--- src/rtl/axi_arbiter_2to1_if.sv ---
// rtl/axi_arbiter_2to1_if.sv - AXI4 channel bundle shared by the arbiter ports
interface axi_if #(
  parameter int ADDR_W = 32,
  parameter int DATA_W = 32
);
  logic [ADDR_W-1:0]   araddr;
  logic [7:0]          arlen;
  logic [2:0]          arsize;
  logic [1:0]          arburst;
  logic                arvalid;
  logic                arready;
  logic [DATA_W-1:0]   rdata;
  logic [1:0]          rresp;
  logic                rlast;
  logic                rvalid;
  logic                rready;
  logic [ADDR_W-1:0]   awaddr;
  logic [7:0]          awlen;
  logic [2:0]          awsize;
  logic [1:0]          awburst;
  logic                awvalid;
  logic                awready;
  logic [DATA_W-1:0]   wdata;
  logic [DATA_W/8-1:0] wstrb;
  logic                wlast;
  logic                wvalid;
  logic                wready;
  logic [1:0]          bresp;
  logic                bvalid;
  logic                bready;

  modport master (
    output araddr, arlen, arsize, arburst, arvalid, rready,
    output awaddr, awlen, awsize, awburst, awvalid,
    output wdata, wstrb, wlast, wvalid, bready,
    input  arready, rdata, rresp, rlast, rvalid,
    input  awready, wready, bresp, bvalid
  );

  modport slave (
    input  araddr, arlen, arsize, arburst, arvalid, rready,
    input  awaddr, awlen, awsize, awburst, awvalid,
    input  wdata, wstrb, wlast, wvalid, bready,
    output arready, rdata, rresp, rlast, rvalid,
    output awready, wready, bresp, bvalid
  );
endinterface

--- src/rtl/axi_arbiter_2to1.sv ---
// rtl/axi_arbiter_2to1.sv - round-robin 2:1 AXI4 arbiter, independent read and write paths
module axi_arbiter_2to1 #(
  parameter bit DEFAULT_PRIO = 1'b0
) (
  input  logic  aclk,
  input  logic  areset_n,
  axi_if.slave  s0_axi,
  axi_if.slave  s1_axi,
  axi_if.master m_axi,
  output logic  rd_busy,
  output logic  rd_owner,
  output logic  wr_busy,
  output logic  wr_owner
);

  typedef enum logic [1:0] {R_IDLE, R_ADDR, R_DATA} rd_state_t;
  typedef enum logic [1:0] {W_IDLE, W_ADDR, W_DATA, W_RESP} wr_state_t;

  rd_state_t rd_state, rd_state_nxt;
  wr_state_t wr_state, wr_state_nxt;
  logic rd_grant, rd_grant_nxt, rd_prio, rd_prio_nxt;
  logic wr_grant, wr_grant_nxt, wr_prio, wr_prio_nxt;

  always_ff @(posedge aclk) begin
    if (!areset_n) begin
      rd_state <= R_IDLE;
      rd_grant <= DEFAULT_PRIO;
      rd_prio  <= DEFAULT_PRIO;
      wr_state <= W_IDLE;
      wr_grant <= DEFAULT_PRIO;
      wr_prio  <= DEFAULT_PRIO;
    end else begin
      rd_state <= rd_state_nxt;
      rd_grant <= rd_grant_nxt;
      rd_prio  <= rd_prio_nxt;
      wr_state <= wr_state_nxt;
      wr_grant <= wr_grant_nxt;
      wr_prio  <= wr_prio_nxt;
    end
  end

  // A lone requester wins outright; a tie goes to the priority bit.
  always_comb begin
    rd_state_nxt = rd_state;
    rd_grant_nxt = rd_grant;
    rd_prio_nxt  = rd_prio;
    case (rd_state)
      R_IDLE: if (s0_axi.arvalid || s1_axi.arvalid) begin
        rd_grant_nxt = (s0_axi.arvalid && s1_axi.arvalid) ? rd_prio : s1_axi.arvalid;
        rd_state_nxt = R_ADDR;
      end
      R_ADDR: if (m_axi.arvalid && m_axi.arready) rd_state_nxt = R_DATA;
      R_DATA: if (m_axi.rvalid && m_axi.rready && m_axi.rlast) begin
        rd_state_nxt = R_IDLE;
        rd_prio_nxt  = ~rd_grant;
      end
      default: rd_state_nxt = R_IDLE;
    endcase
  end

  always_comb begin
    wr_state_nxt = wr_state;
    wr_grant_nxt = wr_grant;
    wr_prio_nxt  = wr_prio;
    case (wr_state)
      W_IDLE: if (s0_axi.awvalid || s1_axi.awvalid) begin
        wr_grant_nxt = (s0_axi.awvalid && s1_axi.awvalid) ? wr_prio : s1_axi.awvalid;
        wr_state_nxt = W_ADDR;
      end
      W_ADDR: if (m_axi.awvalid && m_axi.awready) wr_state_nxt = W_DATA;
      W_DATA: if (m_axi.wvalid && m_axi.wready && m_axi.wlast) wr_state_nxt = W_RESP;
      W_RESP: if (m_axi.bvalid && m_axi.bready) begin
        wr_state_nxt = W_IDLE;
        wr_prio_nxt  = ~wr_grant;
      end
      default: wr_state_nxt = W_IDLE;
    endcase
  end

  always_comb begin
    m_axi.araddr   = '0;
    m_axi.arlen    = '0;
    m_axi.arsize   = '0;
    m_axi.arburst  = '0;
    m_axi.arvalid  = 1'b0;
    m_axi.rready   = 1'b0;
    s0_axi.arready = 1'b0;
    s0_axi.rvalid  = 1'b0;
    s0_axi.rdata   = '0;
    s0_axi.rresp   = '0;
    s0_axi.rlast   = 1'b0;
    s1_axi.arready = 1'b0;
    s1_axi.rvalid  = 1'b0;
    s1_axi.rdata   = '0;
    s1_axi.rresp   = '0;
    s1_axi.rlast   = 1'b0;
    if (rd_state == R_ADDR) begin
      if (rd_grant) begin
        m_axi.araddr   = s1_axi.araddr;
        m_axi.arlen    = s1_axi.arlen;
        m_axi.arsize   = s1_axi.arsize;
        m_axi.arburst  = s1_axi.arburst;
        m_axi.arvalid  = s1_axi.arvalid;
        s1_axi.arready = m_axi.arready;
      end else begin
        m_axi.araddr   = s0_axi.araddr;
        m_axi.arlen    = s0_axi.arlen;
        m_axi.arsize   = s0_axi.arsize;
        m_axi.arburst  = s0_axi.arburst;
        m_axi.arvalid  = s0_axi.arvalid;
        s0_axi.arready = m_axi.arready;
      end
    end
    if (rd_state == R_DATA) begin
      if (rd_grant) begin
        m_axi.rready  = s1_axi.rready;
        s1_axi.rvalid = m_axi.rvalid;
        s1_axi.rdata  = m_axi.rdata;
        s1_axi.rresp  = m_axi.rresp;
        s1_axi.rlast  = m_axi.rlast;
      end else begin
        m_axi.rready  = s0_axi.rready;
        s0_axi.rvalid = m_axi.rvalid;
        s0_axi.rdata  = m_axi.rdata;
        s0_axi.rresp  = m_axi.rresp;
        s0_axi.rlast  = m_axi.rlast;
      end
    end
  end

  // Early W beats stall here: wready only reaches a requester in W_DATA.
  always_comb begin
    m_axi.awaddr   = '0;
    m_axi.awlen    = '0;
    m_axi.awsize   = '0;
    m_axi.awburst  = '0;
    m_axi.awvalid  = 1'b0;
    m_axi.wdata    = '0;
    m_axi.wstrb    = '0;
    m_axi.wlast    = 1'b0;
    m_axi.wvalid   = 1'b0;
    m_axi.bready   = 1'b0;
    s0_axi.awready = 1'b0;
    s0_axi.wready  = 1'b0;
    s0_axi.bvalid  = 1'b0;
    s0_axi.bresp   = '0;
    s1_axi.awready = 1'b0;
    s1_axi.wready  = 1'b0;
    s1_axi.bvalid  = 1'b0;
    s1_axi.bresp   = '0;
    case (wr_state)
      W_ADDR: if (wr_grant) begin
        m_axi.awaddr   = s1_axi.awaddr;
        m_axi.awlen    = s1_axi.awlen;
        m_axi.awsize   = s1_axi.awsize;
        m_axi.awburst  = s1_axi.awburst;
        m_axi.awvalid  = s1_axi.awvalid;
        s1_axi.awready = m_axi.awready;
      end else begin
        m_axi.awaddr   = s0_axi.awaddr;
        m_axi.awlen    = s0_axi.awlen;
        m_axi.awsize   = s0_axi.awsize;
        m_axi.awburst  = s0_axi.awburst;
        m_axi.awvalid  = s0_axi.awvalid;
        s0_axi.awready = m_axi.awready;
      end
      W_DATA: if (wr_grant) begin
        m_axi.wdata   = s1_axi.wdata;
        m_axi.wstrb   = s1_axi.wstrb;
        m_axi.wlast   = s1_axi.wlast;
        m_axi.wvalid  = s1_axi.wvalid;
        s1_axi.wready = m_axi.wready;
      end else begin
        m_axi.wdata   = s0_axi.wdata;
        m_axi.wstrb   = s0_axi.wstrb;
        m_axi.wlast   = s0_axi.wlast;
        m_axi.wvalid  = s0_axi.wvalid;
        s0_axi.wready = m_axi.wready;
      end
      W_RESP: if (wr_grant) begin
        m_axi.bready  = s1_axi.bready;
        s1_axi.bvalid = m_axi.bvalid;
        s1_axi.bresp  = m_axi.bresp;
      end else begin
        m_axi.bready  = s0_axi.bready;
        s0_axi.bvalid = m_axi.bvalid;
        s0_axi.bresp  = m_axi.bresp;
      end
      default: ;
    endcase
  end

  assign rd_busy  = (rd_state != R_IDLE);
  assign rd_owner = rd_grant;
  assign wr_busy  = (wr_state != W_IDLE);
  assign wr_owner = wr_grant;

endmodule

--- src/flat_wrapper.sv ---
// flat-port wrapper written by rule: the top's interface ports become plain ports
module axi_arbiter_2to1_flat 
#(
  parameter bit DEFAULT_PRIO = 1'b0
)
  (aclk, areset_n, rd_busy, rd_owner, wr_busy, wr_owner, s0_axi_araddr, s0_axi_arlen, s0_axi_arsize, s0_axi_arburst, s0_axi_arvalid, s0_axi_rready, s0_axi_awaddr, s0_axi_awlen, s0_axi_awsize, s0_axi_awburst, s0_axi_awvalid, s0_axi_wdata, s0_axi_wstrb, s0_axi_wlast, s0_axi_wvalid, s0_axi_bready, s0_axi_arready, s0_axi_rdata, s0_axi_rresp, s0_axi_rlast, s0_axi_rvalid, s0_axi_awready, s0_axi_wready, s0_axi_bresp, s0_axi_bvalid, s1_axi_araddr, s1_axi_arlen, s1_axi_arsize, s1_axi_arburst, s1_axi_arvalid, s1_axi_rready, s1_axi_awaddr, s1_axi_awlen, s1_axi_awsize, s1_axi_awburst, s1_axi_awvalid, s1_axi_wdata, s1_axi_wstrb, s1_axi_wlast, s1_axi_wvalid, s1_axi_bready, s1_axi_arready, s1_axi_rdata, s1_axi_rresp, s1_axi_rlast, s1_axi_rvalid, s1_axi_awready, s1_axi_wready, s1_axi_bresp, s1_axi_bvalid, m_axi_araddr, m_axi_arlen, m_axi_arsize, m_axi_arburst, m_axi_arvalid, m_axi_rready, m_axi_awaddr, m_axi_awlen, m_axi_awsize, m_axi_awburst, m_axi_awvalid, m_axi_wdata, m_axi_wstrb, m_axi_wlast, m_axi_wvalid, m_axi_bready, m_axi_arready, m_axi_rdata, m_axi_rresp, m_axi_rlast, m_axi_rvalid, m_axi_awready, m_axi_wready, m_axi_bresp, m_axi_bvalid);
  axi_if s0_axi_i ();
  axi_if s1_axi_i ();
  axi_if m_axi_i ();
  input  logic aclk;
  input  logic areset_n;
  output logic rd_busy;
  output logic rd_owner;
  output logic wr_busy;
  output logic wr_owner;
  input wire logic [$bits(s0_axi_i.araddr)-1:0] s0_axi_araddr;
  input wire logic [$bits(s0_axi_i.arlen)-1:0] s0_axi_arlen;
  input wire logic [$bits(s0_axi_i.arsize)-1:0] s0_axi_arsize;
  input wire logic [$bits(s0_axi_i.arburst)-1:0] s0_axi_arburst;
  input wire logic [$bits(s0_axi_i.arvalid)-1:0] s0_axi_arvalid;
  input wire logic [$bits(s0_axi_i.rready)-1:0] s0_axi_rready;
  input wire logic [$bits(s0_axi_i.awaddr)-1:0] s0_axi_awaddr;
  input wire logic [$bits(s0_axi_i.awlen)-1:0] s0_axi_awlen;
  input wire logic [$bits(s0_axi_i.awsize)-1:0] s0_axi_awsize;
  input wire logic [$bits(s0_axi_i.awburst)-1:0] s0_axi_awburst;
  input wire logic [$bits(s0_axi_i.awvalid)-1:0] s0_axi_awvalid;
  input wire logic [$bits(s0_axi_i.wdata)-1:0] s0_axi_wdata;
  input wire logic [$bits(s0_axi_i.wstrb)-1:0] s0_axi_wstrb;
  input wire logic [$bits(s0_axi_i.wlast)-1:0] s0_axi_wlast;
  input wire logic [$bits(s0_axi_i.wvalid)-1:0] s0_axi_wvalid;
  input wire logic [$bits(s0_axi_i.bready)-1:0] s0_axi_bready;
  output wire logic [$bits(s0_axi_i.arready)-1:0] s0_axi_arready;
  output wire logic [$bits(s0_axi_i.rdata)-1:0] s0_axi_rdata;
  output wire logic [$bits(s0_axi_i.rresp)-1:0] s0_axi_rresp;
  output wire logic [$bits(s0_axi_i.rlast)-1:0] s0_axi_rlast;
  output wire logic [$bits(s0_axi_i.rvalid)-1:0] s0_axi_rvalid;
  output wire logic [$bits(s0_axi_i.awready)-1:0] s0_axi_awready;
  output wire logic [$bits(s0_axi_i.wready)-1:0] s0_axi_wready;
  output wire logic [$bits(s0_axi_i.bresp)-1:0] s0_axi_bresp;
  output wire logic [$bits(s0_axi_i.bvalid)-1:0] s0_axi_bvalid;
  input wire logic [$bits(s1_axi_i.araddr)-1:0] s1_axi_araddr;
  input wire logic [$bits(s1_axi_i.arlen)-1:0] s1_axi_arlen;
  input wire logic [$bits(s1_axi_i.arsize)-1:0] s1_axi_arsize;
  input wire logic [$bits(s1_axi_i.arburst)-1:0] s1_axi_arburst;
  input wire logic [$bits(s1_axi_i.arvalid)-1:0] s1_axi_arvalid;
  input wire logic [$bits(s1_axi_i.rready)-1:0] s1_axi_rready;
  input wire logic [$bits(s1_axi_i.awaddr)-1:0] s1_axi_awaddr;
  input wire logic [$bits(s1_axi_i.awlen)-1:0] s1_axi_awlen;
  input wire logic [$bits(s1_axi_i.awsize)-1:0] s1_axi_awsize;
  input wire logic [$bits(s1_axi_i.awburst)-1:0] s1_axi_awburst;
  input wire logic [$bits(s1_axi_i.awvalid)-1:0] s1_axi_awvalid;
  input wire logic [$bits(s1_axi_i.wdata)-1:0] s1_axi_wdata;
  input wire logic [$bits(s1_axi_i.wstrb)-1:0] s1_axi_wstrb;
  input wire logic [$bits(s1_axi_i.wlast)-1:0] s1_axi_wlast;
  input wire logic [$bits(s1_axi_i.wvalid)-1:0] s1_axi_wvalid;
  input wire logic [$bits(s1_axi_i.bready)-1:0] s1_axi_bready;
  output wire logic [$bits(s1_axi_i.arready)-1:0] s1_axi_arready;
  output wire logic [$bits(s1_axi_i.rdata)-1:0] s1_axi_rdata;
  output wire logic [$bits(s1_axi_i.rresp)-1:0] s1_axi_rresp;
  output wire logic [$bits(s1_axi_i.rlast)-1:0] s1_axi_rlast;
  output wire logic [$bits(s1_axi_i.rvalid)-1:0] s1_axi_rvalid;
  output wire logic [$bits(s1_axi_i.awready)-1:0] s1_axi_awready;
  output wire logic [$bits(s1_axi_i.wready)-1:0] s1_axi_wready;
  output wire logic [$bits(s1_axi_i.bresp)-1:0] s1_axi_bresp;
  output wire logic [$bits(s1_axi_i.bvalid)-1:0] s1_axi_bvalid;
  output wire logic [$bits(m_axi_i.araddr)-1:0] m_axi_araddr;
  output wire logic [$bits(m_axi_i.arlen)-1:0] m_axi_arlen;
  output wire logic [$bits(m_axi_i.arsize)-1:0] m_axi_arsize;
  output wire logic [$bits(m_axi_i.arburst)-1:0] m_axi_arburst;
  output wire logic [$bits(m_axi_i.arvalid)-1:0] m_axi_arvalid;
  output wire logic [$bits(m_axi_i.rready)-1:0] m_axi_rready;
  output wire logic [$bits(m_axi_i.awaddr)-1:0] m_axi_awaddr;
  output wire logic [$bits(m_axi_i.awlen)-1:0] m_axi_awlen;
  output wire logic [$bits(m_axi_i.awsize)-1:0] m_axi_awsize;
  output wire logic [$bits(m_axi_i.awburst)-1:0] m_axi_awburst;
  output wire logic [$bits(m_axi_i.awvalid)-1:0] m_axi_awvalid;
  output wire logic [$bits(m_axi_i.wdata)-1:0] m_axi_wdata;
  output wire logic [$bits(m_axi_i.wstrb)-1:0] m_axi_wstrb;
  output wire logic [$bits(m_axi_i.wlast)-1:0] m_axi_wlast;
  output wire logic [$bits(m_axi_i.wvalid)-1:0] m_axi_wvalid;
  output wire logic [$bits(m_axi_i.bready)-1:0] m_axi_bready;
  input wire logic [$bits(m_axi_i.arready)-1:0] m_axi_arready;
  input wire logic [$bits(m_axi_i.rdata)-1:0] m_axi_rdata;
  input wire logic [$bits(m_axi_i.rresp)-1:0] m_axi_rresp;
  input wire logic [$bits(m_axi_i.rlast)-1:0] m_axi_rlast;
  input wire logic [$bits(m_axi_i.rvalid)-1:0] m_axi_rvalid;
  input wire logic [$bits(m_axi_i.awready)-1:0] m_axi_awready;
  input wire logic [$bits(m_axi_i.wready)-1:0] m_axi_wready;
  input wire logic [$bits(m_axi_i.bresp)-1:0] m_axi_bresp;
  input wire logic [$bits(m_axi_i.bvalid)-1:0] m_axi_bvalid;
  assign s0_axi_i.araddr = s0_axi_araddr;
  assign s0_axi_i.arlen = s0_axi_arlen;
  assign s0_axi_i.arsize = s0_axi_arsize;
  assign s0_axi_i.arburst = s0_axi_arburst;
  assign s0_axi_i.arvalid = s0_axi_arvalid;
  assign s0_axi_i.rready = s0_axi_rready;
  assign s0_axi_i.awaddr = s0_axi_awaddr;
  assign s0_axi_i.awlen = s0_axi_awlen;
  assign s0_axi_i.awsize = s0_axi_awsize;
  assign s0_axi_i.awburst = s0_axi_awburst;
  assign s0_axi_i.awvalid = s0_axi_awvalid;
  assign s0_axi_i.wdata = s0_axi_wdata;
  assign s0_axi_i.wstrb = s0_axi_wstrb;
  assign s0_axi_i.wlast = s0_axi_wlast;
  assign s0_axi_i.wvalid = s0_axi_wvalid;
  assign s0_axi_i.bready = s0_axi_bready;
  assign s0_axi_arready = s0_axi_i.arready;
  assign s0_axi_rdata = s0_axi_i.rdata;
  assign s0_axi_rresp = s0_axi_i.rresp;
  assign s0_axi_rlast = s0_axi_i.rlast;
  assign s0_axi_rvalid = s0_axi_i.rvalid;
  assign s0_axi_awready = s0_axi_i.awready;
  assign s0_axi_wready = s0_axi_i.wready;
  assign s0_axi_bresp = s0_axi_i.bresp;
  assign s0_axi_bvalid = s0_axi_i.bvalid;
  assign s1_axi_i.araddr = s1_axi_araddr;
  assign s1_axi_i.arlen = s1_axi_arlen;
  assign s1_axi_i.arsize = s1_axi_arsize;
  assign s1_axi_i.arburst = s1_axi_arburst;
  assign s1_axi_i.arvalid = s1_axi_arvalid;
  assign s1_axi_i.rready = s1_axi_rready;
  assign s1_axi_i.awaddr = s1_axi_awaddr;
  assign s1_axi_i.awlen = s1_axi_awlen;
  assign s1_axi_i.awsize = s1_axi_awsize;
  assign s1_axi_i.awburst = s1_axi_awburst;
  assign s1_axi_i.awvalid = s1_axi_awvalid;
  assign s1_axi_i.wdata = s1_axi_wdata;
  assign s1_axi_i.wstrb = s1_axi_wstrb;
  assign s1_axi_i.wlast = s1_axi_wlast;
  assign s1_axi_i.wvalid = s1_axi_wvalid;
  assign s1_axi_i.bready = s1_axi_bready;
  assign s1_axi_arready = s1_axi_i.arready;
  assign s1_axi_rdata = s1_axi_i.rdata;
  assign s1_axi_rresp = s1_axi_i.rresp;
  assign s1_axi_rlast = s1_axi_i.rlast;
  assign s1_axi_rvalid = s1_axi_i.rvalid;
  assign s1_axi_awready = s1_axi_i.awready;
  assign s1_axi_wready = s1_axi_i.wready;
  assign s1_axi_bresp = s1_axi_i.bresp;
  assign s1_axi_bvalid = s1_axi_i.bvalid;
  assign m_axi_araddr = m_axi_i.araddr;
  assign m_axi_arlen = m_axi_i.arlen;
  assign m_axi_arsize = m_axi_i.arsize;
  assign m_axi_arburst = m_axi_i.arburst;
  assign m_axi_arvalid = m_axi_i.arvalid;
  assign m_axi_rready = m_axi_i.rready;
  assign m_axi_awaddr = m_axi_i.awaddr;
  assign m_axi_awlen = m_axi_i.awlen;
  assign m_axi_awsize = m_axi_i.awsize;
  assign m_axi_awburst = m_axi_i.awburst;
  assign m_axi_awvalid = m_axi_i.awvalid;
  assign m_axi_wdata = m_axi_i.wdata;
  assign m_axi_wstrb = m_axi_i.wstrb;
  assign m_axi_wlast = m_axi_i.wlast;
  assign m_axi_wvalid = m_axi_i.wvalid;
  assign m_axi_bready = m_axi_i.bready;
  assign m_axi_i.arready = m_axi_arready;
  assign m_axi_i.rdata = m_axi_rdata;
  assign m_axi_i.rresp = m_axi_rresp;
  assign m_axi_i.rlast = m_axi_rlast;
  assign m_axi_i.rvalid = m_axi_rvalid;
  assign m_axi_i.awready = m_axi_awready;
  assign m_axi_i.wready = m_axi_wready;
  assign m_axi_i.bresp = m_axi_bresp;
  assign m_axi_i.bvalid = m_axi_bvalid;
  axi_arbiter_2to1 #(.DEFAULT_PRIO(DEFAULT_PRIO)) u_core (.aclk(aclk), .areset_n(areset_n), .s0_axi(s0_axi_i), .s1_axi(s1_axi_i), .m_axi(m_axi_i), .rd_busy(rd_busy), .rd_owner(rd_owner), .wr_busy(wr_busy), .wr_owner(wr_owner));
endmodule
--- config.mk ---
export PLATFORM = ihp-sg13g2
export DESIGN_NAME = axi_arbiter_2to1_flat
export DESIGN_NICKNAME = d
export VERILOG_FILES = /design/src/rtl/axi_arbiter_2to1_if.sv /design/src/rtl/axi_arbiter_2to1.sv /design/src/flat_wrapper.sv
export SDC_FILE = /design/constraint.sdc
export NUM_CORES = 1
export LEC_CHECK = 0
export BUFFER_PORTS_ARGS = -buffer_cell sg13g2_buf_4
export CAP_MARGIN = 20
export CORE_AREA = 25 25 157 160
export DETAILED_ROUTE_END_ITERATION = 7
export DIE_AREA = 0 0 182 185
export GPL_ROUTABILITY_DRIVEN = 0
export PLACE_DENSITY_LB_ADDON = 0.05
export SYNTH_ARGS = -nofsm -noshare
export SYNTH_HDL_FRONTEND = slang
export SYNTH_SLANG_ARGS = --single-unit
--- constraint.sdc ---
create_clock -name aclk -period 2.6 [get_ports aclk]
set_clock_uncertainty 0.15 [all_clocks]
set_input_delay 0.78 -clock aclk [delete_from_list [all_inputs] [get_ports aclk]]
set_output_delay 0.78 -clock aclk [all_outputs]
set_load 0.03 [all_outputs]
Yosys cells after proc, flatten, opt, wreduce, memory -nomap -nowiden
Index checks and enable logic that the tools add are counted.

word-level totals
  register bits = 8
  logic and storage cells = 120
  input bits = 308

cells by class
  bitwise operators = 2
  reduce and logical (&&, ||, !) cells = 21
  eq/ne operators = 12
  muxes and demuxes = 79

operators with widths
  kind                                                    count
  2-to-1 mux 32 bit                                       10
  2-to-1 mux 1 bit                                        38
  2-to-1 mux 2 bit                                        19
  2-to-1 mux 8 bit                                        4
  inequality test 2 x 1 -> 1 bit (second input constant)  7
  2-to-1 mux 3 bit                                        4
  logical AND 1 bit                                       9
  2-to-1 mux 4 bit                                        2
  case mux 2 bit (4 select lines)                         1
  AND reduction 2 bit                                     4
  == test 2 bit (second input constant)                   3
  case mux 2 bit (3 select lines)                         1
  == test 2 x 1 -> 1 bit (second input constant)          2
  zero test 2 bit                                         2
  AND reduction 4 bit                                     1
  nonzero test 2 bit                                      2
  AND reduction 3 bit                                     1
  logical OR 1 bit                                        2
  inverter 1 bit                                          2

Longest topological paths before layout
Gate-level depths: netlist of run 1.

  depth after elaboration = 6
  mapped depth = 6

Worst setup path before layout of run 1
OpenSTA, ideal clock, no wires.

  path kind = input port to output port
  start point = in m_axi_arready
  end point = out s0_axi_arready
  slack = 0.535 ns
  buffers on the path = 0
  stages on the path = 2
  required time = 1.670 ns
  arrival time = 1.135 ns
  cells stage by stage = inv_1 nor3_1

between the ends
  word-level cells in the longest chain between the ends = 2

ends and longest elaborated chain
  what              line                    text
  start, declared   flat_wrapper.sv:82      input wire logic [$bits(m_axi_i.arready)-1:0] m_axi_arready;
  2-to-1 mux 1 bit  axi_arbiter_2to1.sv:98  if (rd_grant) begin
  2-to-1 mux 1 bit  axi_arbiter_2to1.sv:97  if (rd_state == R_ADDR) begin
  end, declared     flat_wrapper.sv:32      output wire logic [$bits(s0_axi_i.arready)-1:0] s0_axi_arready;

No other way between the ends.

Worst setup path after layout of run 1
  start point = reg u_core.rd_state[1]
  end point = out s1_axi_rdata[10]

between the ends
  word-level cells in the longest chain between the ends = 2

ends and longest elaborated chain
  what                    line                     text
  start, declared         axi_arbiter_2to1.sv:19   rd_state_t rd_state, rd_state_nxt;
  start signal, assigned  axi_arbiter_2to1.sv:33   rd_state <= rd_state_nxt;
  == test 2 bit           axi_arbiter_2to1.sv:114  if (rd_state == R_DATA) begin
  2-to-1 mux 32 bit       axi_arbiter_2to1.sv:114
  end, declared           flat_wrapper.sv:58       output wire logic [$bits(s1_axi_i.rdata)-1:0] s1_axi_rdata;

No other way between the ends.

==> metrics.yaml, run 1 <==
routedWlPerCell_um: 33.14
hold_buffers: 0
fin_util_pct: 75.15
yosys.cell_types.count: 28
wl_mm: 38.11
cap_violations: 0
synth_top_cell_by_area: "nand2_1"
track_usage_pct: 14.59
grt_max_degree: 9
setup_viol: 0
vias: 5724
design_area_sq_um: 13080
via_per_inst: 4.977
grt.busiest_layer: "Metal2"
hold_viol_final: 0
post-route-period-util_pct: 86.41
cts_resized: 0
yosys_most_used_dff: "dfrbpq_1"
p_leak_nw: 400.1
design.core.area_sq_um: 17400
overflow: 0
num_rows: 35
io_pins: 528
slew_headroom_pct: 89.12
antenna_found_initial: 0
synth_commonest_cells: "263 x nand2_1, 130 x a21oi_1, 78 x and2_1"
fin_crit_ns: 2.247
drive_gt1_share_pct: 46.61
grt_pass1_wl_mm: 51.67
syn_area_per_cell_sq_um: 8.912
clk_pin_slew_ns: 0.03
final_cells: 1150
grt_pass1_vias: 5757
drtPass1Iterations: 4
drc: 0
cp-start-kind: "register"
critPathRequiredTime_ns: 1.67
fmax_ghz: 0.4451
initialDrtViolationCount: 386
tns_ns: 0
taps: 0
cts_tree: "built"
drv_slew: 0
post_dp_cell_area_sq_um: 13030
path_class: "register to primary output"
final_nets: 1460
yosysTopAreaCellShare_pct: 36.24
synth_area_leaders: "nand2_1 36%, a21oi_1 22%, and2_1 13%"
cp_data_arrival_time_ns: 1.32
cts_buffers: 3
syn_inst: 591
seq_area_frac_synth_pct: 7.441
initial_core_util_pct: 30.27
io_buffers: 527
hp-class: "register to register"
grt_util_metal2_pct: 33.59
clockRootBuffer: "buf_4"
rsz0062_at_grt: "false"
metal4_usage_pct: 0
drtAntennaViolNets: 0
status: "completed"
ir_worst_vdd_mv: 4.471
die_area_sq_um: 33670
cts_sinks: 8
fanout_violations: 0
holdWs_ns: 0.1476
insertion_delay_ns: 0.16
ys_seq_elements: 8
cts_setup_buffers: 0
synth_most_common_cell: "nand2_1"
clockBufferDepth: 2
ys_warn_count: 1
syn2layout_area_growth_pct: 148.3
power.density_nw_per_um2: 84.81
htree_levels: 1
dp_cells: 1147
dp_hpwl_mm: 35.71
grt_util_metal3_pct: 25.61
antenna_cells: 0
die_w_um: 182
synth_area_sq_um: 5267
endpoint_kind: "primary output"
cp_max_fo: 8
fp.dieH_um: 185
tightestPinTransition_ns: 0.2728
-- cell usage in the layout (no fill, tap or decap), types with 3 or more instances in the layout --
cell type and n:
buf_4 530, nand2_1 263, a21oi_1 130, and2_1 78, buf_1 75, nor2_1 10
inv_1 9, dfrbpq_1 8, tiehi 8, and3_1 6, mux2_1 5, nand3_1 4
nor3_1 3, nand4_1 3, a21o_1 3
-- metal layers --
| metal | share of wire, % | wire length, um | vias to the layer above |
|---|---|---|---|
| Metal5 | 0 | 0 | - |
| Metal3 | 50 | 19140 | 94 |
| Metal1 | - | - | 3008 |
| Metal4 | 1.5 | 569 | 0 |
| Metal2 | 48 | 18400 | 2622 |
-- power breakdown --
part	switching, W	total (W)	internal, W
logic	0.000421	0.000863	0.000442
registers	0.00000534	0.000180	0.000175
clock network	0.0000239	0.0000661	0.0000420
total	0.000450	0.00111	0.000659
-- stage by stage --
stage          worst slack, ns  total power, W
6_report                0.3532        0.001109
5_1_grt                 0.1958        0.001173
4_1_cts                 0.3366        0.001112
3_5_place_dp            0.4481        0.001043
3_3_place_gp            0.4571        0.001034
2_1_floorplan           0.5353       0.0005290
-- layout make-up --
class | instances | area (sq um)
repair buffers | 603 | 8203
fillers | 947 | 4324
tie cells | 8 | 58.06
flip-flops and latches | 8 | 391.9
multi-input cells | 518 | 4324
inverters | 10 | 56.25
clock buffers | 3 | 43.55
-- critical path, stage by stage, from the launching register on --
cell	delay, ns
dfrbpq_1	0.21
nor2b_2	0.17
and2_1	0.17
buf_1	0.18
buf_1	0.18
and2_1	0.13
buf_4	0.11
-- worst paths after layout --
| kind | startpoint | end | slack, ns | cells past startpoint |
|---|---|---|---|---|
| worst max register to register | u_core.wr_owner | u_core.wr_prio | 1.04 | 6 |
| worst max-delay path | u_core.rd_state[1] | s1_axi_rdata[10] | 0.35 | 6 |
| worst min-delay path | u_core.rd_state[1] | u_core.rd_state[0] | 0.15 | 1 |
| worst min register to register | u_core.rd_state[1] | u_core.rd_state[0] | 0.15 | 1 |
-- registers in the layout (all words and copies together) (netlist names) --
register         count
u_core.rd_owner      1
u_core.rd_state      2
u_core.wr_owner      1
u_core.wr_state      2
u_core.wr_prio       1
u_core.rd_prio       1
-- cells by family (layout without fill, tap and decap cells) --
kind of cell / Yosys count / after routing / synth area share [%]
other: 1 / 8 / 0.1378
AO/OA/AOI/OAI: 137 / 137 / 24.04
multiplexers: 6 / 6 / 2.101
flip-flops: 8 / 8 / 7.441
AND/OR/NAND/NOR: 375 / 375 / 55.94
buffers and inverters: 64 / 616 / 10.33
Note: power is estimated with default switching activity, not from simulation.
==> inputs of run 2 (changes only) <==
--- a/config.mk
+++ b/config.mk
@@ -5,9 +5,11 @@
 export SDC_FILE = /design/constraint.sdc
 export NUM_CORES = 1
 export LEC_CHECK = 0
+export ABC_AREA = 1
 export BUFFER_PORTS_ARGS = -buffer_cell sg13g2_buf_4
 export CAP_MARGIN = 20
 export CORE_AREA = 25 25 157 160
+export CTS_CLUSTER_DIAMETER = 60
 export DETAILED_ROUTE_END_ITERATION = 7
 export DIE_AREA = 0 0 182 185
 export GPL_ROUTABILITY_DRIVEN = 0
==> run 2 against run 1 <==
Compared with the run above:
- utilization is 1.0 points higher
- via count rose by 2.0%
- sequential cell count unchanged
- power is 71% higher
- largest cell class unchanged
- largest power group unchanged
- highest routed layer is now Metal5
==> metrics.yaml, run 2 <==
htree_levels: 1  # unchanged
yosys.cell_types.count: 28  # unchanged
fanout_violations: 0  # unchanged
syn2layout_area_growth_pct: 141.9
cp_data_arrival_time_ns: 1.35  # +0.03 ns
hold_buffers: 0  # unchanged
cts_resized: 0  # unchanged
fin_crit_ns: 2.283  # +0.03671 ns
syn_area_per_cell_sq_um: 8.482  # -4.8%
cts_setup_buffers: 0  # unchanged
track_usage_pct: 14.18  # -0.41 points
max_stage_delay_ns: 0.20  # about the same
hp-class: "register to register"
antenna_found_initial: 0  # unchanged
routedWlPerCell_um: 30.74  # -7.3%
via_per_inst: 4.830  # -3.0%
insertion_delay_ns: 0.16  # about the same
ir_worst_vdd_mv: 2.819  # -37%
layout_commonest_cell: "buf_4"
power.density_nw_per_um2: 142.9  # +68%
initialDrtViolationCount: 292  # -24%
endpoint_kind: "primary output"
reg.largest.list: "u_core.rd_state: 2 flops, u_core.wr_state: 2 flops"
slew_headroom_pct: 91.42  # +2.3 points
seq_area_frac_synth_pct: 7.152  # -0.29 points
crit_top_cell: "buf_4"
cts_buffers: 3  # unchanged
synth_commonest_cells: "138 x a21oi_1, 136 x inv_1, 111 x nand2_1"
ys_warn_count: 1  # unchanged
wl_mm: 37.16  # -2.5%
path_class: "input port to primary output"
grt_pass1_wl_mm: 50.21  # -2.8%
synth_area_leaders: "a21oi_1 23%, nand2_1 15%, o21ai_1 14%"
overflow: 0  # unchanged
tns_ns: 0  # unchanged
grt_max_degree: 9  # unchanged
clk_pin_slew_ns: 0.04  # about the same
r2r-start: "u_core.wr_owner"
die_w_um: 182  # unchanged
crit_family: "buffers and inverters"
cts_sinks: 8  # unchanged
synth_top_cell_by_area: "a21oi_1"
fmax_ghz: 0.4379  # -1.6%
grt_pass1_vias: 5686  # -1.2%
dr_wl_metal3_mm: 17.55  # -8.3%
clockBufferDepth: 2  # unchanged
antenna_cells: 0  # unchanged
metal2Wirelength_mm: 18.56  # +0.84%
synth_most_common_cell: "a21oi_1"
io_pins: 528  # unchanged
holdWs_ns: 0.1725  # +0.02484 ns
route.metal4.wl_mm: 1.049  # +84%
num_rows: 35  # unchanged
initial_core_util_pct: 31.49  # +1.2 points
yosys_most_used_dff: "dfrbpq_1"
yosysTopAreaCellShare_pct: 22.85  # -13 points
rsz0062_at_grt: "false"
r2r_cells: 11  # +5
drtPass1Iterations: 4  # unchanged
post-route-period-util_pct: 87.83  # +1.4 points
cp_slowest_cell: "and3_2"
regToRegSetupSlack_ns: 1.19  # +0.15 ns
clockRootBuffer: "buf_4"
cp_max_fo: 3  # -5
cts_tree: "built"
dp_hpwl_mm: 35.04  # -1.9%
r2r-end: "u_core.wr_state[0]"
cp-start-kind: "input port"
num-fill-cells: 914  # -3.5%
drc: 0  # unchanged
die_area_sq_um: 33670  # unchanged
critPathBufInv: 3  # unchanged
vias: 5840  # +2.0%
drv_slew: 0  # unchanged
whs_endpoint: "u_core.wr_prio"
hp-start: "u_core.wr_prio"
synth_area_sq_um: 5479  # +4.0%
syn_inst: 646  # +9.3%
p_leak_nw: 397.2  # -0.72%
taps: 0  # unchanged
status: "completed"
final_nets: 1519  # +4.0%
hold_viol_final: 0  # unchanged
fp.dieH_um: 185  # unchanged
tightestPinTransition_ns: 0.2151  # -0.05772 ns
min_path_cells: 2  # +1
critPathRequiredTime_ns: 1.67  # about the same
mostFrequentLayoutCells: "530 x buf_4, 138 x a21oi_1, 136 x inv_1, 111 x nand2_1, 86 x o21ai_1"
cap_violations: 0  # unchanged
design.core.area_sq_um: 17400  # unchanged
io_buffers: 527  # unchanged
ys_seq_elements: 8  # unchanged
crit_chain: "buf_4, inv_1, o21ai_1, and3_2, buf_4"
drive_gt1_share_pct: 45.24  # -1.4 points
setup_viol: 0  # unchanged
drtAntennaViolNets: 0  # unchanged
run 2: cell count changes after synthesis, moves of 4 or more:
cell,previous run,this run
nor2_1,10,75
nor3_1,3,12
a21oi_1,130,138
mux2_1,5,1
o21ai_1,1,86
nor3_2,0,4
inv_1,9,136
and3_1,6,1
and2_1,78,0
nand2_1,263,111
run 2: cells by family after synthesis:
| group | synth area share, % |
|---|---|
| and+or+nand+nor | 31.03 |
| AOI/OAI and AO/OA | 37.35 |
| muxes | 0.3311 |
| DFF | 7.152 |
| buffers and inverters | 24.01 |
| other | 0.1325 |
run 2: layout make-up:
cell class / instances / area (sq um) / share of cell area (%)
inverters: 138 / 758.4 / 5.722
tie cells: 8 / 58.06 / 0.4381
multi-input cells: 445 / 3765 / 28.41
repair buffers: 607 / 8237 / 62.15
flip-flops and latches: 8 / 391.9 / 2.957
clock buffers: 3 / 43.55 / 0.3285
run 2: per-stage QoR:
| stage | area [sq um] | setup slack [ns] | instances | power (W) | utilization, % |
|---|---|---|---|---|---|
| 2_1_floorplan | 5530 | 0.5353 | 653 | 0.001009 | - |
| 3_3_place_gp | 13210 | 0.3186 | 1206 | 0.001811 | 75.92 |
| 3_5_place_dp | 13210 | 0.3087 | 1206 | 0.001825 | 75.92 |
| 4_1_cts | 13250 | 0.3035 | 1209 | 0.001900 | 76.17 |
| 5_1_grt | 13250 | 0.1968 | 1209 | 0.002013 | 76.17 |
| 6_report | 13250 | 0.3165 | 1209 | 0.001894 | 76.17 |
run 2: layer usage:
| layer | global-route usage, % | part of all wire [%] |
|---|---|---|
| Metal2 | 34.20 | 50 |
| Metal4 | 0.1350 | 2.8 |
| Metal3 | 23.62 | 47 |
| Metal5 | 0 | 0.0081 |
run 2: how the worst max path moves through the flow:
stage / start / end / depth (start not counted)
after detailed placement: s0_axi_bready / m_axi_bready / 5
after global placement: s0_axi_bready / m_axi_bready / 5
after CTS: s0_axi_bready / m_axi_bready / 5
after global routing: u_core.rd_owner / m_axi_araddr[16] / 7
after floorplan: m_axi_arready / s0_axi_arready / 2
final: s0_axi_bready / m_axi_bready / 5
run 2: tightest hold or removal path: cells and delay by family (launching register included):
kind	cells	cell delay, ns
compound gates	1	0.07
flops	1	0.18
simple gates	1	0.05
run 2: where the power goes:
group	internal (W)	switching, W
registers	0.000189	0.0000167
logic	0.000715	0.000905
clock network	0.0000421	0.0000257
total	0.000946	0.000947
==> inputs of run 3 (changes only) <==
--- a/config.mk
+++ b/config.mk
@@ -14,6 +14,7 @@
 export DIE_AREA = 0 0 182 185
 export GPL_ROUTABILITY_DRIVEN = 0
 export PLACE_DENSITY_LB_ADDON = 0.05
+export SETUP_SLACK_MARGIN = 0.4
 export SYNTH_ARGS = -nofsm -noshare
 export SYNTH_HDL_FRONTEND = slang
 export SYNTH_SLANG_ARGS = --single-unit
==> run 3 against run 2 <==
Compared with the run above:
- routed wire length barely moved
- global-route usage is essentially flat
- fmax up 5.0%
- sequential cell count did not move
- highest routed layer unchanged
==> metrics.yaml, run 3 (same netlist as run 2, synthesis figures left out) <==
metal2Wirelength_mm: 18.79  # +1.3%
crit_top_cell: "buf_8"
post_dp_cell_area_sq_um: 13210  # unchanged
vias: 5876  # +0.62%
fp.dieH_um: 185  # unchanged
fin_crit_ns: 2.174  # -0.1096 ns
via_per_inst: 4.844  # +0.28%
num-fill-cells: 901  # -1.4%
cp-start-kind: "input port"
clockBufferDepth: 2  # unchanged
dp_hpwl_mm: 35.04  # unchanged
max_stage_delay_ns: 0.18  # -0.02 ns
insertion_delay_ns: 0.16  # about the same
multi_input_area_sq_um: 3783  # +0.48%
critPathBufInv: 3  # unchanged
grt_max_degree: 9  # unchanged
overflow: 0  # unchanged
htree_levels: 1  # unchanged
wl_mm: 37.20  # about the same
drtPass1Iterations: 4  # unchanged
antenna_cells: 0  # unchanged
dr_wl_metal3_mm: 17.56  # about the same
rsz0062_at_grt: "true"
cts_tree: "built"
hp-class: "register to register"
route.metal4.wl_um: 844  # -20%
drive_gt1_share_pct: 47.90  # +2.7 points
hold_viol_final: 0  # unchanged
grt_pass1_vias: 5698  # +0.21%
initialDrtViolationCount: 341  # +17%
hold_buffers: 0  # unchanged
critPathRequiredTime_ns: 1.67  # about the same
final-seq-area_sq_um: 393.7  # +0.46%
tightestPinTransition_ns: 0.1745  # -0.04065 ns
fmax_ghz: 0.4600  # +5.0%
cap_violations: 0  # unchanged
drc: 0  # unchanged
post-route-period-util_pct: 83.61  # -4.2 points
reg.largest.list: "u_core.rd_state: 2 flops, u_core.wr_state: 2 flops"
cts_buffers: 3  # unchanged
mostFrequentLayoutCells: "528 x buf_4, 138 x a21oi_1, 135 x inv_1, 108 x nand2_1, 86 x o21ai_1"
drv_slew: 0  # unchanged
die_w_um: 182  # unchanged
antenna_found_initial: 0  # unchanged
crit_family: "simple AND/OR/NAND/NOR gates"
ir_worst_vdd_mv: 3.047  # +8.1%
final_nets: 1523  # +0.26%
design_area_sq_um: 13370  # +0.89%
tns_ns: 0  # unchanged
cts_sinks: 8  # unchanged
grt_pass1_wl_mm: 50.22  # about the same
num_rows: 35  # unchanged
clk_pin_slew_ns: 0.04  # about the same
io_buffers: 527  # unchanged
initial_core_util_pct: 31.49  # unchanged
layout_commonest_cell: "buf_4"
p_leak_nw: 393.5  # -0.93%
io_pins: 528  # unchanged
slew_headroom_pct: 93.04  # +1.6 points
design.core.area_sq_um: 17400  # unchanged
total_power_w: 0.001916  # +1.2%
taps: 0  # unchanged
fanout_violations: 0  # unchanged
routedWlPerCell_um: 30.66  # -0.24%
regToRegSetupSlack_ns: 1.18  # about the same
die_area_sq_um: 33670  # unchanged
crit_chain: "buf_8, inv_2, o21ai_1, and3_2, buf_8"
status: "completed"
track_usage_pct: 14.18  # about the same
power.density_nw_per_um2: 143.3  # +0.30%
cp_max_fo: 2  # -1
cp_data_arrival_time_ns: 1.24  # -0.11 ns
drtAntennaViolNets: 0  # unchanged
syn2layout_area_growth_pct: 144.0
path_class: "input port to primary output"
clockRootBuffer: "buf_4"
cp_slowest_cell: "and3_2"
endpoint_kind: "primary output"
setup_viol: 0  # unchanged
-- run 3: changes by cell type in the layout (fill, tap and decap cells not counted), sizes merged --
cell	before	now
buf	610	614
-- run 3: layer usage --
metal / up-vias / GRT usage (%) / part of all wire (%)
Metal5: - / 0 / 0.0081
Metal1: 3138 / - / -
Metal4: 2 / 0.1350 / 2.3
Metal2: 2617 / 34.22 / 51
Metal3: 119 / 23.61 / 47
-- run 3: stage by stage --
step	hold WS, ns	util (%)	cells	setup WS [ns]
floorplan	0.1324	-	653	0.5353
global placement	0.1525	75.92	1206	0.3186
detailed placement	0.1608	75.92	1206	0.3087
CTS	0.1710	76.39	1211	0.3509
global route	0.2048	76.85	1213	0.3954
finish	0.1705	76.85	1213	0.4261
-- run 3: cell type report --
type | count | area share [%]
Sequential cell | 8 | 2.944
Timing Repair Buffer | 611 | 62.32
Tie cell | 8 | 0.4342
Clock buffer | 3 | 0.3256
Multi-Input combinational cell | 445 | 28.29
Inverter | 138 | 5.685
-- run 3: timing repair --
item | CTS | global route
setup buffers | 2 | 2
pin swaps | 2 | 4
resized for setup | 8 | 28
hold endpoints to repair | 0 | 0
setup endpoints to repair | 46 | 117
-- run 3: worst reg2reg max path, delay by kind of cell (launching register included) --
family                 cells  stage delay [ns]
buffers and inverters      3             0.38
AND/OR/NAND/NOR            8             0.56
flip-flops                 1             0.24
-- run 3: final timing paths --
path,end,start,cells after the start
max,m_axi_bready,s0_axi_bready,5
min,u_core.wr_prio,u_core.wr_prio,2
max reg2reg,u_core.wr_state[0],u_core.wr_owner,11
min reg2reg,u_core.wr_prio,u_core.wr_prio,2
-- run 3: power breakdown --
part	internal [W]	switching, W	total [W]
Sequential	0.000189	0.0000176	0.000207
Combinational	0.000730	0.000911	0.00164
Clock	0.0000421	0.0000256	0.0000679
